`src/rtl/mips_fetch_unit_pkg.sv`:
```
`default_nettype none
// ============================================================================
//  Module      : mips_fetch_unit_pkg
//  Description : Shared definitions for the MIPS instruction fetch stage:
//                word width, PC increment, default reset PC, fetch FSM
//                state encodings and the FIFO entry layout.
//  Revision    : 1.0 - initial release
// ============================================================================
package mips_fetch_unit_pkg;

    localparam int          c_instr_w          = 32;
    localparam logic [31:0] c_pc_inc           = 32'd4;
    localparam logic [31:0] c_default_reset_pc = 32'h0000_0000;

    // Fetch controller states (2-bit, registered)
    typedef enum logic [1:0] {
        ST_FETCH = 2'b00,   // normal sequential fetching
        ST_DRAIN = 2'b01,   // waiting out a stale request after a redirect
        ST_HALT  = 2'b10    // misaligned redirect seen; only reset leaves
    } fetch_state_t;

    // One buffered fetch: the instruction word and the PC it came from
    typedef struct packed {
        logic [c_instr_w-1:0] instr;
        logic [31:0]          pc;
    } fetch_entry_t;

    // Instruction addresses must be word aligned
    function automatic logic is_misaligned(input logic [1:0] low_bits);
        return low_bits != 2'b00;
    endfunction

endpackage
`default_nettype wire

```
`src/rtl/mips_fetch_unit_fifo.sv`:
```
`default_nettype none
// ============================================================================
//  Module      : mips_fetch_unit_fifo
//  Description : Small synchronous FIFO buffering fetched instructions.
//                Head entry is read straight from the storage registers.
//  Ports       : clock/reset    - clock, async active-high reset
//                push/push_data - write an entry (ignored during flush)
//                pop            - drop the head entry (ignored when empty
//                                 or during flush)
//                flush          - empty the FIFO this edge
//                count          - number of valid entries
//                head           - oldest entry
//  Revision    : 1.0 - initial release
// ============================================================================
module mips_fetch_unit_fifo #(
    parameter int DEPTH = 2,
    parameter int WIDTH = 64
) (
    input  logic                   clock,
    input  logic                   reset,
    input  logic                   push,
    input  logic [WIDTH-1:0]       push_data,
    input  logic                   pop,
    input  logic                   flush,
    output logic [$clog2(DEPTH):0] count,
    output logic [WIDTH-1:0]       head
);

    localparam int c_ptr_w = $clog2(DEPTH);

    logic [WIDTH-1:0]   r_mem [DEPTH];
    logic [c_ptr_w-1:0] r_rd_ptr;
    logic [c_ptr_w-1:0] r_wr_ptr;
    logic [c_ptr_w:0]   r_count;
    logic               w_do_push;
    logic               w_do_pop;

    // Flush takes precedence over both push and pop
    assign w_do_push = push && !flush;
    assign w_do_pop  = pop && (r_count != '0) && !flush;

    always_ff @(posedge clock or posedge reset) begin
        if (reset) begin
            for (int i = 0; i < DEPTH; i++) begin
                r_mem[i] <= '0;
            end
            r_rd_ptr <= '0;
            r_wr_ptr <= '0;
            r_count  <= '0;
        end else if (flush) begin
            r_rd_ptr <= '0;
            r_wr_ptr <= '0;
            r_count  <= '0;
        end else begin
            if (w_do_push) begin
                r_mem[r_wr_ptr] <= push_data;
                r_wr_ptr        <= r_wr_ptr + c_ptr_w'(1);
            end
            if (w_do_pop) begin
                r_rd_ptr <= r_rd_ptr + c_ptr_w'(1);
            end
            case ({w_do_push, w_do_pop})
                2'b10:   r_count <= r_count + (c_ptr_w+1)'(1);
                2'b01:   r_count <= r_count - (c_ptr_w+1)'(1);
                default: r_count <= r_count;
            endcase
        end
    end

    assign count = r_count;
    assign head  = r_mem[r_rd_ptr];

endmodule
`default_nettype wire

```
`src/rtl/mips_fetch_unit.sv`:
```
`default_nettype none
// ============================================================================
//  Module      : mips_fetch_unit
//  Description : Instruction fetch stage. Owns the PC, issues single
//                outstanding word reads to instruction memory, buffers the
//                returned words and hands {instruction, instr_pc} to the core
//                with valid/ready flow control. Redirects flush the buffer
//                and squash any in-flight fetch.
//  Ports       : clock, reset          - clock, async active-high reset
//                imem_req/addr         - memory read request (held until ack)
//                imem_ack/data         - memory response
//                redirect/redirect_pc  - PC change from the core
//                instruction/instr_pc  - buffered head entry
//                instr_valid/ready     - head handshake
//                err_misaligned        - sticky misaligned-redirect flag
//  Revision    : 1.0 - initial release
// ============================================================================
module mips_fetch_unit
    import mips_fetch_unit_pkg::*;
#(
    parameter logic [31:0] RESET_PC   = c_default_reset_pc,
    parameter int          FIFO_DEPTH = 2
) (
    input  logic                 clock,
    input  logic                 reset,
    output logic                 imem_req,
    output logic [31:0]          imem_addr,
    input  logic                 imem_ack,
    input  logic [c_instr_w-1:0] imem_data,
    input  logic                 redirect,
    input  logic [31:0]          redirect_pc,
    output logic [c_instr_w-1:0] instruction,
    output logic [31:0]          instr_pc,
    output logic                 instr_valid,
    input  logic                 instr_ready,
    output logic                 err_misaligned
);

    localparam int                 c_cnt_w = $clog2(FIFO_DEPTH) + 1;
    localparam logic [c_cnt_w-1:0] c_depth = c_cnt_w'(FIFO_DEPTH);

    fetch_state_t       r_state, w_state_next;
    logic [31:0]        r_pc, w_pc_next;
    logic [31:0]        r_addr, w_addr_next;
    logic               r_req, w_req_next;
    logic               r_err, w_err_next;
    logic               w_ack, w_pending;
    logic               w_push, w_pop, w_flush;
    logic [c_cnt_w-1:0] w_count, w_count_next;
    fetch_entry_t       w_head, w_push_entry;

    assign w_ack     = r_req && imem_ack;
    assign w_pending = r_req && !imem_ack;   // request stays open past this edge

    assign instr_valid  = (w_count != '0);
    assign w_pop        = instr_valid && instr_ready;
    // r_addr equals r_pc whenever a FETCH-state ack is accepted
    assign w_push_entry = '{instr: imem_data, pc: r_addr};

    // Next state / PC / buffer control
    always_comb begin
        w_state_next = r_state;
        w_pc_next    = r_pc;
        w_err_next   = r_err;
        w_push       = 1'b0;
        w_flush      = 1'b0;
        case (r_state)
            ST_FETCH, ST_DRAIN: begin
                if (redirect) begin
                    // Any ack arriving alongside a redirect is stale: never pushed
                    w_flush = 1'b1;
                    if (is_misaligned(redirect_pc[1:0])) begin
                        w_err_next   = 1'b1;
                        w_state_next = ST_HALT;
                    end else begin
                        w_pc_next    = redirect_pc;
                        w_state_next = w_pending ? ST_DRAIN : ST_FETCH;
                    end
                end else if (w_ack) begin
                    if (r_state == ST_FETCH) begin
                        w_push    = 1'b1;
                        w_pc_next = r_pc + c_pc_inc;
                    end else begin
                        // Stale response retired; resume from the redirected PC
                        w_state_next = ST_FETCH;
                    end
                end
            end
            default: begin
                // HALT: ignore everything until reset
            end
        endcase
    end

    // Occupancy after this edge, used to gate the next request so a push
    // can never land on a full buffer
    always_comb begin
        w_count_next = w_count;
        if (w_flush) begin
            w_count_next = '0;
        end else begin
            case ({w_push, w_pop})
                2'b10:   w_count_next = w_count + c_cnt_w'(1);
                2'b01:   w_count_next = w_count - c_cnt_w'(1);
                default: w_count_next = w_count;
            endcase
        end
    end

    // An open request holds req/addr in every state; otherwise a new one is
    // raised only while fetching with room in the buffer
    always_comb begin
        w_req_next  = w_pending || ((w_state_next == ST_FETCH) && (w_count_next < c_depth));
        w_addr_next = w_pending ? r_addr : w_pc_next;
    end

    always_ff @(posedge clock or posedge reset) begin
        if (reset) begin
            r_state <= ST_FETCH;
            r_pc    <= RESET_PC;
            r_addr  <= RESET_PC;
            r_req   <= 1'b0;
            r_err   <= 1'b0;
        end else begin
            r_state <= w_state_next;
            r_pc    <= w_pc_next;
            r_addr  <= w_addr_next;
            r_req   <= w_req_next;
            r_err   <= w_err_next;
        end
    end

    mips_fetch_unit_fifo #(
        .DEPTH (FIFO_DEPTH),
        .WIDTH ($bits(fetch_entry_t))
    ) u_fifo (
        .clock     (clock),
        .reset     (reset),
        .push      (w_push),
        .push_data (w_push_entry),
        .pop       (w_pop),
        .flush     (w_flush),
        .count     (w_count),
        .head      (w_head)
    );

    assign imem_req       = r_req;
    assign imem_addr      = r_addr;
    assign instruction    = w_head.instr;
    assign instr_pc       = w_head.pc;
    assign err_misaligned = r_err;

endmodule
`default_nettype wire
```
`config.mk`:
```
export PLATFORM = ihp-sg13g2
export DESIGN_NAME = mips_fetch_unit
export DESIGN_NICKNAME = d
export VERILOG_FILES = /design/src/rtl/mips_fetch_unit_pkg.sv /design/src/rtl/mips_fetch_unit_fifo.sv /design/src/rtl/mips_fetch_unit.sv
export SDC_FILE = /design/constraint.sdc
export NUM_CORES = 1
export LEC_CHECK = 0
export BUFFER_PORTS_ARGS = -buffer_cell sg13g2_buf_2
export CAP_MARGIN = 5
export CORE_MARGIN = 20
export CORE_UTILIZATION = 40
export CTS_BUF_LIST = sg13g2_buf_16
export DETAILED_ROUTE_END_ITERATION = 12
export HOLD_SLACK_MARGIN = 0.12
export PLACE_DENSITY = 0.6
export SYNTH_ARGS = -nofsm -noshare
export SYNTH_HDL_FRONTEND = slang
export SYNTH_HIERARCHICAL = 1
export SYNTH_SLANG_ARGS = --single-unit
```
`constraint.sdc`:
```
create_clock -name clock -period 5.99 [get_ports clock]
set_input_delay 0.599 -clock clock [delete_from_list [all_inputs] [get_ports clock]]
set_output_delay 0.599 -clock clock [all_outputs]
set_load 0.02 [all_outputs]
```
# Word-level counts from Yosys, hierarchy flattened
# Index checks and enable logic that the tools add are counted.
# totals
ff_bits	200
output_inout_bits	99
# classes
add_sub_neg	5
n_lt_le_gt_ge	4
eq_ne	5
muxes	31
n_bitwise	3
reduce_logical	21
# op_table
cell	count
2-to-1 mux 64 bit	4
2-to-1 mux 32 bit	5
bitwise mux 128 bit	1
demux 64 bit (select 1 bit)	1
adder 32 x 3 -> 32 bit (second input constant)	1
2-to-1 mux 2 bit	7
2-to-1 mux 1 bit	11
logical AND 1 bit	8
case mux 2 bit (2 select lines)	2
nonzero test 2 bit	4
== test 2 x 1 -> 1 bit (second input constant)	3
== test 2 bit (second input constant)	2
>= comparator 2 bit (second input constant)	2
zero test 2 bit	2
NOT 1 -> 2 bit	2
AND reduction 3 bit	1
nonzero test 3 bit	1
adder 1 bit (second input constant)	2
adder 2 x 1 -> 2 bit (second input constant)	1
zero test 1 bit	2
< comparator 2 x 1 -> 1 bit (second input constant)	1
< comparator 2 bit (second input constant)	1
AND reduction 2 bit	1
OR reduction 2 bit	1
other kinds (3)	3

# Logic depth before layout (Yosys ltp)
# Gate-level depths: netlist (run 1).
# logic_depth
depth_word	11
mapped_depth	9
mapped_depth_nobuf	6

# By module
# Netlist (run 1), hierarchy kept.
# modules_own_cells
module	instances	cells_per_inst	area_per_inst_um2
mips_fetch_unit_fifo	1	366	10681.4
mips_fetch_unit	1	469	7263.7

# Worst setup path after synthesis (run 1)
# No wires, ideal clock.
# synth_timing
path_type	input port to flip-flop
from	input redirect
to	register u_fifo/r_mem[66] (netlist name)
arrival_time_ps	1802
required_ps	5868
path_slack_ps	4065
cell_stages	9
path_cell_list	buf_2 buf_1 nor3_1 buf_8 nor2b_2 nor2b_2 buf_8 buf_16 mux2_1
# synth_rtl
element	line_no	source
start, declared	mips_fetch_unit.sv:30	input logic redirect,
2-to-1 mux 1 bit	mips_fetch_unit.sv:69	if (redirect) begin
2-to-1 mux 1 bit	mips_fetch_unit.sv:67	case (r_state)
net w_push	mips_fetch_unit.sv:48	logic w_push, w_pop, w_flush;
logical AND 1 bit	mips_fetch_unit_fifo.sv:39	assign w_do_push = push && !flush;
AND reduction 2 bit (no line)	-	
end signal, assigned by index	mips_fetch_unit_fifo.sv:56	r_mem[r_wr_ptr] <= push_data;
end, declared	mips_fetch_unit_fifo.sv:31	logic [WIDTH-1:0] r_mem [DEPTH];
# The timed path passes the listed nets, and every way through them passes these cells.
# A chain may end at the register's enable or synchronous reset.

# Worst setup path in the final report (run 1)
# layout_timing
from	register u_fifo.r_rd_ptr
to	output instruction[20]
# layout_between
elab_chain_cells	4
# layout_lines
element	line_no	source
start, declared	mips_fetch_unit_fifo.sv:32	logic [c_ptr_w-1:0] r_rd_ptr;
start signal, assigned	mips_fetch_unit_fifo.sv:60	r_rd_ptr <= r_rd_ptr + c_ptr_w'(1);
NOT 1 -> 2 bit (implied by the code)	mips_fetch_unit_fifo.sv:71	assign head = r_mem[r_rd_ptr];
2-to-1 mux 64 bit (implied by the code) (3 in a row)	mips_fetch_unit_fifo.sv:71	
end, declared	mips_fetch_unit.sv:32	output logic [c_instr_w-1:0] instruction,
# No other way between the ends. The select of a mux whose other input is x is not followed.

==> results of run 1 <==
-- power groups by stage --
stage	clock network (mW)	registers [mW]	logic (mW)
2_1_floorplan	0	1.91	0.214
3_3_place_gp	0	1.91	0.316
3_5_place_dp	0	1.91	0.317
4_1_cts	1.68	1.90	0.318
5_1_grt	1.74	1.91	0.339
6_report	1.67	1.90	0.314
-- layout make-up --
type                    instances  share of cell area, %
multi-input cells             540                  32.83
clock inverters                 8                 0.2024
inverters                      35                 0.8855
flip-flops and latches        200                  45.54
clock buffers                  49                  10.33
repair buffers                261                  10.21
-- final timing paths --
path / endpoint / startpoint / cells past startpoint
min: r_pc[0] / r_pc[0] / 1
max reg2reg: u_fifo/r_mem[103] / r_state[1] / 9
min reg2reg: r_pc[0] / r_pc[0] / 1
min in group asynchronous: imem_addr[28] / reset / 2
max in group asynchronous: u_fifo/r_mem[105] / reset / 7
max: instruction[20] / u_fifo/r_rd_ptr / 6
-- sequential cells by signal, indices dropped and copies added, names as in the netlist --
name and flops:
u_fifo/r_mem 128, err_misaligned 1, r_pc 32, u_fifo/count 2
r_state 2, u_fifo/r_rd_ptr 1, u_fifo/r_wr_ptr 1, imem_req 1
imem_addr 32
-- metal layers --
metal / share of wire, % / GRT usage (%)
Metal2: 50 / 18.79
Metal3: 48 / 13.58
Metal4: 2.0 / 0
Metal5: 0 / 0
-- placed cells by master (no fill, tap or decap), drive strengths merged --
master and n:
nand2b 9, or3 2, nor3 19, a221oi 14, a21oi 22, nand4 14, and4 7, inv 43
nand2 38, and3 4, xnor2 5, o21ai 34, nand3b 4, a22oi 30, nor2b 10, a21o 6
nand3 26, dfrbpq 200, and2 15, nor4 15, mux2 213, or2 11, or4 4, buf 310
xor2 1, nor2 37
-- cell families (layout without fill, tap and decap cells) --
kind of cell,after synthesis,after routing,synth area share (%)
compound gates,106,106,6.232
xor+xnor,6,6,0.4853
buf+inv,95,353,6.046
flops,200,200,54.60
mux,213,213,21.54
simple gates,215,215,11.10
==> flow_metrics.env, run 1 <==
export IMPL_p_int_mw=3.208
export IMPL_clock_sinks=200
export IMPL_finalSetupViolations=0
export IMPL_rrSetupSlack_ns=3.80
export IMPL_wl_per_cell_um=34.98
export IMPL_nNetsFinal=1156
export IMPL_crit_path_max_incr_delay_ns=0.31
export IMPL_ys_seq_elements=200
export IMPL_synth_most_common_cell="mux2_1"
export IMPL_switchingPower_uw=669.6
export IMPL_hpwl_um=29570
export IMPL_design_area_um2=21520
export IMPL_num_fill_cells=2453
export IMPL_cp_max_fo=8
export IMPL_path_clk_slew_ns=0.02
export IMPL_setup_ws_ns=3.532
export IMPL_violations="max-fanout violations"
export IMPL_taps=0
export IMPL_min_path_type="reg -> reg"
export IMPL_finalPower_mw=3.880
export IMPL_finish_utilization_pct=49.00
export IMPL_syn2layout_area_growth_pct=19.89
export IMPL_core_um2=43910
export IMPL_grt_pass1_wl_um=57150
export IMPL_drv_fanout=1
export IMPL_seq_area_frac_synth_pct=54.60
export IMPL_power_leakage_nw=1553
export IMPL_pwr_share_comb_pct=8.1
export IMPL_synthFlopType="dfrbpq_1"
export IMPL_final_hold_viol_count=0
export IMPL_grt_pass1_vias=7736
export IMPL_die_h_um=251.8
export IMPL_pwr_share_seq_pct=48.9
export IMPL_synthCells=835
export IMPL_cts_resized=0
export IMPL_slew_limit_headroom_pct=83.25
export IMPL_yosysWarnings=4
export IMPL_netlist_top_cells_area="dfrbpq_1 (55%), mux2_1 (22%), a22oi_1 (1.8%), buf_16 (1.8%), o21ai_1 (1.7%)"
export IMPL_wl_metal2_um=19250
export IMPL_crit_buf_inv=5
export IMPL_syn_num_nets=904
export IMPL_io_pins=168
export IMPL_finalCritPeriodShare_pct=41.03
export IMPL_ant_nets=0
export IMPL_cts_buffer_depth=3
export IMPL_drt_vias_per_instance=6.640
export IMPL_setup_tns_final_ns=0
export IMPL_metal3_length_um=18200
export IMPL_ctsHoldBuffers=0
export IMPL_timing_critical_path_to_type="primary output"
export IMPL_wl_um=38230
export IMPL_drv_slew=0
export IMPL_instances_no_fill=1093
export IMPL_drtIter0Drc=347
export IMPL_multi_input_area_um2=7063
export IMPL_status="finished with violations"
export IMPL_tightest_slew_ns=0.4201
export IMPL_track_usage_pct=7.969
export IMPL_dr_pass1_iters=4
export IMPL_start_kind="flop"
export IMPL_worstPathArrival_ns=1.86
export IMPL_post_cts_setup_buffers=0
export IMPL_die_w_um=251.8
export IMPL_clkLatencyLatePin_ns=0.30
export IMPL_cts_buffers_inserted=49
export IMPL_ys_types=33
export IMPL_cp_top_family="buffers and inverters"
export IMPL_place_inst=1036
export IMPL_slowest_stage="dfrbpq_1"
export IMPL_h_tree_depth=5
export IMPL_synth_area_um2=17950
export IMPL_seqCellArea_um2=9798
export IMPL_num_antenna_cells=0
export IMPL_netlist_top_cells_count="mux2_1 (213), dfrbpq_1 (200), nand2_1 (38), nor2_1 (37), inv_1 (35)"
export IMPL_grt_start_max_net_pins=17
export IMPL_synth_top_cell_area_share_pct=54.60
export IMPL_drc_errors=0
export IMPL_gr_total_overflow=0
export IMPL_cts_tree="built"
export IMPL_period_needed_ns=2.458
export IMPL_vdd_ir_drop_max_v=0.002182
export IMPL_power_density_nw_per_um2=180.3
export IMPL_power_frac_clock_pct=43.0
export IMPL_wl_metal4_um=782
export IMPL_clk_root_buffer_cell="buf_16"
export IMPL_worst_setup_path_type="reg -> out"
export IMPL_rsz0062_at_grt="false"
export IMPL_place_congestion=0.5078
export IMPL_dpl_cell_area_um2=19250
export IMPL_postSynthAreaPerCell_um2=21.49
export IMPL_drive_gt1_share_pct=20.22
export IMPL_cap_viol_max_count=0
export IMPL_pre_cts_ws_ns=3.598
export IMPL_fmax_mhz=406.8
export IMPL_grt_antenna_before_repair=0
export IMPL_required_ns=5.39
export IMPL_switching_share_pct=17.26
export IMPL_synth_largest_area_cell="dfrbpq_1"
export IMPL_port_buffers=167
export IMPL_start_util_pct=40.87
export IMPL_whs_ns=0.2673
export IMPL_die_area_um2=63410
export IMPL_crit_chain="buf_1, buf_1, buf_1, buf_1, mux2_1, buf_2"
export IMPL_fin_worst_skew_ns=0.01752
export IMPL_cpMostUsedCell="buf_1"
export IMPL_via_count=7257
export IMPL_rows=55
Note: power is estimated with default switching activity, not from simulation.
==> run 2: changes to the inputs <==
- PLACE_DENSITY: 0.6 -> 0.62
- clock period: 5.99 -> 2 ns (I/O delays scaled with it)
==> flow_metrics.env, run 2 (synthesis gave the netlist of run 1 again) <==
export IMPL_layout_common_cells="mux2_1 (213), dfrbpq_1 (200), buf_2 (176)"
export IMPL_cts_resized=0
export IMPL_path_clk_slew_ns=0.02
export IMPL_syn2layout_area_growth_pct=24.91
export IMPL_finalCritPeriodShare_pct=81.88
export IMPL_crit_chain="nand2b_1, nor3_1, nor2b_2, nor2b_2, buf_4, buf_1, mux2_1"
export IMPL_clk_root_buffer_cell="buf_16"
export IMPL_finalSetupViolations=0
export IMPL_place_congestion=0.5110
export IMPL_fmax_mhz=610.6
export IMPL_taps=0
export IMPL_slowest_stage="dfrbpq_1"
export IMPL_period_needed_ns=1.638
export IMPL_rsz0062_at_grt="false"
export IMPL_grt_start_max_net_pins=17
export IMPL_min_delay_start="instr_ready"
export IMPL_cts_tree="built"
export IMPL_cap_viol_max_count=0
export IMPL_vdd_ir_drop_max_v=0.006735
export IMPL_cp_top_family="simple AND/OR/NAND/NOR gates"
export IMPL_clock_sinks=200
export IMPL_drv_slew=0
export IMPL_track_usage_pct=8.087
export IMPL_final_common_cell="mux2_1"
export IMPL_timing_critical_path_to_type="flop"
export IMPL_cts_buffers_inserted=49
export IMPL_drive_gt1_share_pct=20.40
export IMPL_violations="max-fanout violations"
export IMPL_worst_setup_path_type="reg -> reg"
export IMPL_largest_reg_flops=128
export IMPL_power_density_nw_per_um2=521.0
export IMPL_worstPathArrival_ns=1.81
export IMPL_start_kind="flop"
export IMPL_grt_antenna_before_repair=0
export IMPL_wl_per_cell_um=33.55
export IMPL_worstSetupStartpoint="imem_req"
export IMPL_fin_worst_skew_ns=0.03213
export IMPL_gr_total_overflow=0
export IMPL_die_h_um=251.8
export IMPL_post_cts_setup_buffers=0
export IMPL_num_antenna_cells=0
export IMPL_required_ns=2.17
export IMPL_hold_path_depth=3
export IMPL_drt_vias_per_instance=6.355
export IMPL_min_path_type="in -> reg"
export IMPL_status="finished with violations"
export IMPL_crit_path_max_incr_delay_ns=0.25
export IMPL_whs_ns=0.1447
export IMPL_via_count=7321
export IMPL_setup_tns_final_ns=0
export IMPL_slew_limit_headroom_pct=84.93
export IMPL_start_util_pct=40.87
export IMPL_drc_errors=0
export IMPL_tightest_slew_ns=0.3778
export IMPL_h_tree_depth=5
export IMPL_clkLatencyLatePin_ns=0.31
export IMPL_cp_max_fo=8
export IMPL_grt_pass1_vias=8020
export IMPL_place_inst=1050
export IMPL_regMostFlops="u_fifo/r_mem"
export IMPL_finish_utilization_pct=51.05
export IMPL_wl_um=38650
export IMPL_die_w_um=251.8
export IMPL_r2r_start="imem_req"
export IMPL_nNetsFinal=1215
export IMPL_final_hold_viol_count=0
export IMPL_grt_pass1_wl_um=58180
export IMPL_crit_buf_inv=2
export IMPL_ctsHoldBuffers=35
export IMPL_worst_path_stages=7
export IMPL_drtIter0Drc=303
export IMPL_cts_buffer_depth=3
export IMPL_ant_nets=0
export IMPL_power_leakage_nw=1517
export IMPL_io_pins=168
export IMPL_drv_fanout=1
export IMPL_dr_pass1_iters=5
export IMPL_hpwl_um=29640
export IMPL_core_um2=43910
export IMPL_r2r_cells=7
export IMPL_instances_no_fill=1152
export IMPL_rows=55
export IMPL_cpMostUsedCell="nor2b_2"
export IMPL_port_buffers=167
export IMPL_die_area_um2=63410
run 2: where the power goes:
part | internal [mW] | switching [mW]
Sequential | 5.57 | 0.107
Combinational | 0.540 | 0.484
Clock | 3.56 | 1.42
Total | 9.67 | 2.01
run 2: final timing paths:
kind                       slack (ns)                 to
min reg2reg                      0.27            r_pc[1]
max reg2reg                      0.36  u_fifo/r_mem[117]
max                              0.36  u_fifo/r_mem[117]
max in group asynchronous        1.22   u_fifo/r_mem[34]
min in group asynchronous        0.21       imem_addr[2]
min                              0.14           imem_req
run 2: worst min-delay path, stage by stage:
cell and delay, ns:
buf_2 0.07, nand2_1 0.04, a22oi_1 0.07
run 2: final cells by class:
cell class                      instances  area, um2
Sequential cell                       200       9798
Clock buffer                           49       2223
Clock inverter                          8      43.55
Fill cell                            2402      21490
Inverter                               35      192.3
Timing Repair Buffer                  320       3097
Multi-Input combinational cell        540       7063
run 2: per-stage QoR:
stage                     setup WS, ns  power (mW)  instance area, um2
after global placement          0.4396       6.693               19420
after CTS                       0.3730       11.73               22250
final                           0.3623       11.68               22420
after floorplan                 0.4045       6.338               17950
after global routing            0.2095       12.03               22420
after detailed placement        0.4010       6.694               19420
run 2: layer usage:
| layer | vias up | wire (um) | track usage [%] |
|---|---|---|---|
| Metal3 | 125 | 18570 | 14.17 |
| Metal1 | 3782 | - | - |
| Metal5 | - | 0 | 0 |
| Metal2 | 3414 | 19380 | 18.58 |
| Metal4 | 0 | 709 | 0 |
==> run 3: changes to the inputs <==
- ABC_AREA: unset -> 1
- clock period: 2 -> 1.36 ns (I/O delays scaled with it)
==> flow_metrics.env, run 3 <==
export IMPL_status="finished with violations"
export IMPL_violations="max-fanout violations, negative setup slack"
export IMPL_slew_limit_headroom_pct=88.82
export IMPL_holdPathEnd="r_pc[16]"
export IMPL_grt_pass1_vias=8510
export IMPL_num_antenna_cells=0
export IMPL_rrSetupSlack_ns=-0.08
export IMPL_drv_slew=0
export IMPL_grt_antenna_before_repair=0
export IMPL_num_fill_cells=2222
export IMPL_nNetsFinal=1495
export IMPL_slowest_stage="dfrbpq_1"
export IMPL_rsz0062_at_grt="true"
export IMPL_finalSetupViolations=13
export IMPL_track_usage_pct=7.932
export IMPL_layout_common_cells="dfrbpq_1 (199), buf_2 (196), nand2_1 (194)"
export IMPL_ant_nets=0
export IMPL_grt_pass1_wl_um=57330
export IMPL_netlist_top_cells_area="dfrbpq_1 (56%), mux2_1 (8.9%), nand2_1 (8.7%), o21ai_1 (8.1%), inv_1 (3.8%)"
export IMPL_final_common_cell="dfrbpq_1"
export IMPL_synth_top_cell_area_share_pct=56.32
export IMPL_synth_most_common_cell="nand2_1"
export IMPL_worst_setup_path_type="reg -> reg"
export IMPL_worst_path_stages=12
export IMPL_r2r_start="imem_req"
export IMPL_drt_vias_per_instance=5.719
export IMPL_fmax_mhz=695.9
export IMPL_regMostFlops="u_fifo/r_mem"
export IMPL_io_pins=168
export IMPL_drv_fanout=1
export IMPL_die_w_um=248.6
export IMPL_gr_total_overflow=0
export IMPL_h_tree_depth=5
export IMPL_postSynthAreaPerCell_um2=17.43
export IMPL_cp_max_fo=5
export IMPL_port_buffers=167
export IMPL_reg2reg_to="imem_addr[26]"
export IMPL_synthCells=998
export IMPL_via_count=8189
export IMPL_synthFlopType="dfrbpq_1"
export IMPL_rows=54
export IMPL_clk_root_buffer_cell="buf_16"
export IMPL_die_h_um=248.6
export IMPL_syn_num_nets=1067
export IMPL_syn2layout_area_growth_pct=37.42
export IMPL_largest_reg_flops=128
export IMPL_final_hold_viol_count=0
export IMPL_timing_critical_path_to_type="flop"
export IMPL_start_kind="flop"
export IMPL_hpwl_um=28700
export IMPL_crit_path_max_incr_delay_ns=0.18
export IMPL_tightest_slew_ns=0.2803
export IMPL_min_path_type="in -> reg"
export IMPL_synth_largest_area_cell="dfrbpq_1"
export IMPL_whs_ns=0.1532
export IMPL_vdd_ir_drop_max_v=0.01327
export IMPL_clock_sinks=200
export IMPL_cap_viol_max_count=0
export IMPL_period_needed_ns=1.437
export IMPL_hold_path_depth=3
export IMPL_crit_buf_inv=1
export IMPL_drive_gt1_share_pct=23.67
export IMPL_crit_chain="nand2_2, nor3_2, nand2_2, nor2_2, nand2_2, nor2b_2, buf_2, a21oi_2, nand3b_1, a22oi_1, nand2_1, nand2_1"
export IMPL_yosysWarnings=4
export IMPL_worstPathArrival_ns=1.60
export IMPL_ys_seq_elements=200
export IMPL_seq_area_frac_synth_pct=56.32
export IMPL_synth_area_um2=17400
export IMPL_taps=0
export IMPL_wl_per_cell_um=26.41
export IMPL_pre_cts_ws_ns=-0.08325
export IMPL_drc_errors=0
export IMPL_cts_buffers_inserted=49
export IMPL_power_leakage_nw=1369
export IMPL_cp_top_family="simple AND/OR/NAND/NOR gates"
export IMPL_cts_buffer_depth=3
export IMPL_dr_pass1_iters=4
export IMPL_required_ns=1.53
export IMPL_place_congestion=0.5269
export IMPL_netlist_top_cells_count="nand2_1 (209), dfrbpq_1 (200), o21ai_1 (155), inv_1 (123), mux2_1 (85)"
export IMPL_wl_um=37810
export IMPL_core_um2=42520
export IMPL_die_area_um2=61780
export IMPL_cpMostUsedCell="nand2_2"
export IMPL_finalCritPeriodShare_pct=105.7
export IMPL_start_util_pct=40.92
export IMPL_r2r_cells=12
export IMPL_cts_tree="built"
export IMPL_grt_start_max_net_pins=17
export IMPL_clkLatencyLatePin_ns=0.29
export IMPL_path_clk_slew_ns=0.02
export IMPL_fin_worst_skew_ns=0.01226
export IMPL_setup_ws_ns=-0.07693
export IMPL_ys_types=29
export IMPL_power_density_nw_per_um2=778.8
export IMPL_min_delay_start="redirect_pc[16]"
export IMPL_drtIter0Drc=334
==> run 3: repair_timing <==
item | CTS | global route
setup endpoints to repair | 53 | 179
pin swaps | 4 | 30
resized for setup | 7 | 79
setup buffers | 3 | 22
hold buffers | 47 | 1
hold endpoints to repair | 78 | 1
==> run 3: how the worst max path moves through the flow <==
stage | from | slack (ns) | endpoint
floorplan | imem_req | 0.004 | imem_addr[30]
global placement | imem_ack | -0.06 | imem_addr[28]
detailed placement | imem_ack | -0.08 | imem_addr[26]
CTS | r_pc[8] | -0.03 | imem_addr[28]
global route | imem_req | -0.26 | imem_addr[23]
finish | imem_req | -0.08 | imem_addr[26]
==> run 3: logic make-up (layout without fill, tap and decap cells) <==
family                 after synthesis  count (layout)  synth area share (%)
AND/OR/NAND/NOR                    321             321                 14.48
flip-flops                         200             200                 56.32
multiplexers                        85              85                 8.865
buffers and inverters              179             613                 8.291
AO/OA/AOI/OAI                      208             208                 11.63
XOR/XNOR                             5               5                0.4172
==> run 3: cell type report <==
| type | instances | area [um2] | share of cell area [%] |
|---|---|---|---|
| timing repair buffer | 429 | 4844 | 20.26 |
| multi-input combinational | 619 | 6280 | 26.27 |
| clock buffer | 49 | 2223 | 9.297 |
| sequential | 200 | 9800 | 40.99 |
| clock inverter | 8 | 43.55 | 0.1821 |
| inverter | 127 | 718.5 | 3.005 |
==> run 3: worst min-delay path: cells and delay by family <==
family	cells	cell delay, ns
compound gates	2	0.16
buf+inv	1	0.05
==> run 3: through the flow <==
stage	std cells	power (mW)	instance area [um2]	utilization, %	setup TNS [ns]
2_1_floorplan	998	10.37	17410	-	0
3_3_place_gp	1302	11.22	19910	46.83	-0.9293
3_5_place_dp	1303	11.23	19920	46.84	-2.104
4_1_cts	1410	18.68	23020	54.13	-0.1263
5_1_grt	1432	19.24	23910	56.23	-4.881
6_report	1432	18.62	23910	56.23	-0.4826
==> run 3: report_power, final <==
part	internal [mW]	switching, mW
combinational	1.20	1.22
clock	5.24	2.09
sequential	8.59	0.289
total	15.0	3.59
==> run 3: metal layers <==
metal / routed length [um] / vias to the layer above / global-route usage, %
Metal1: - / 4331 / -
Metal2: 20080 / 3732 / 19.16
Metal3: 17090 / 126 / 13.19
Metal4: 643 / 0 / 0
Metal5: 0 / - / 0
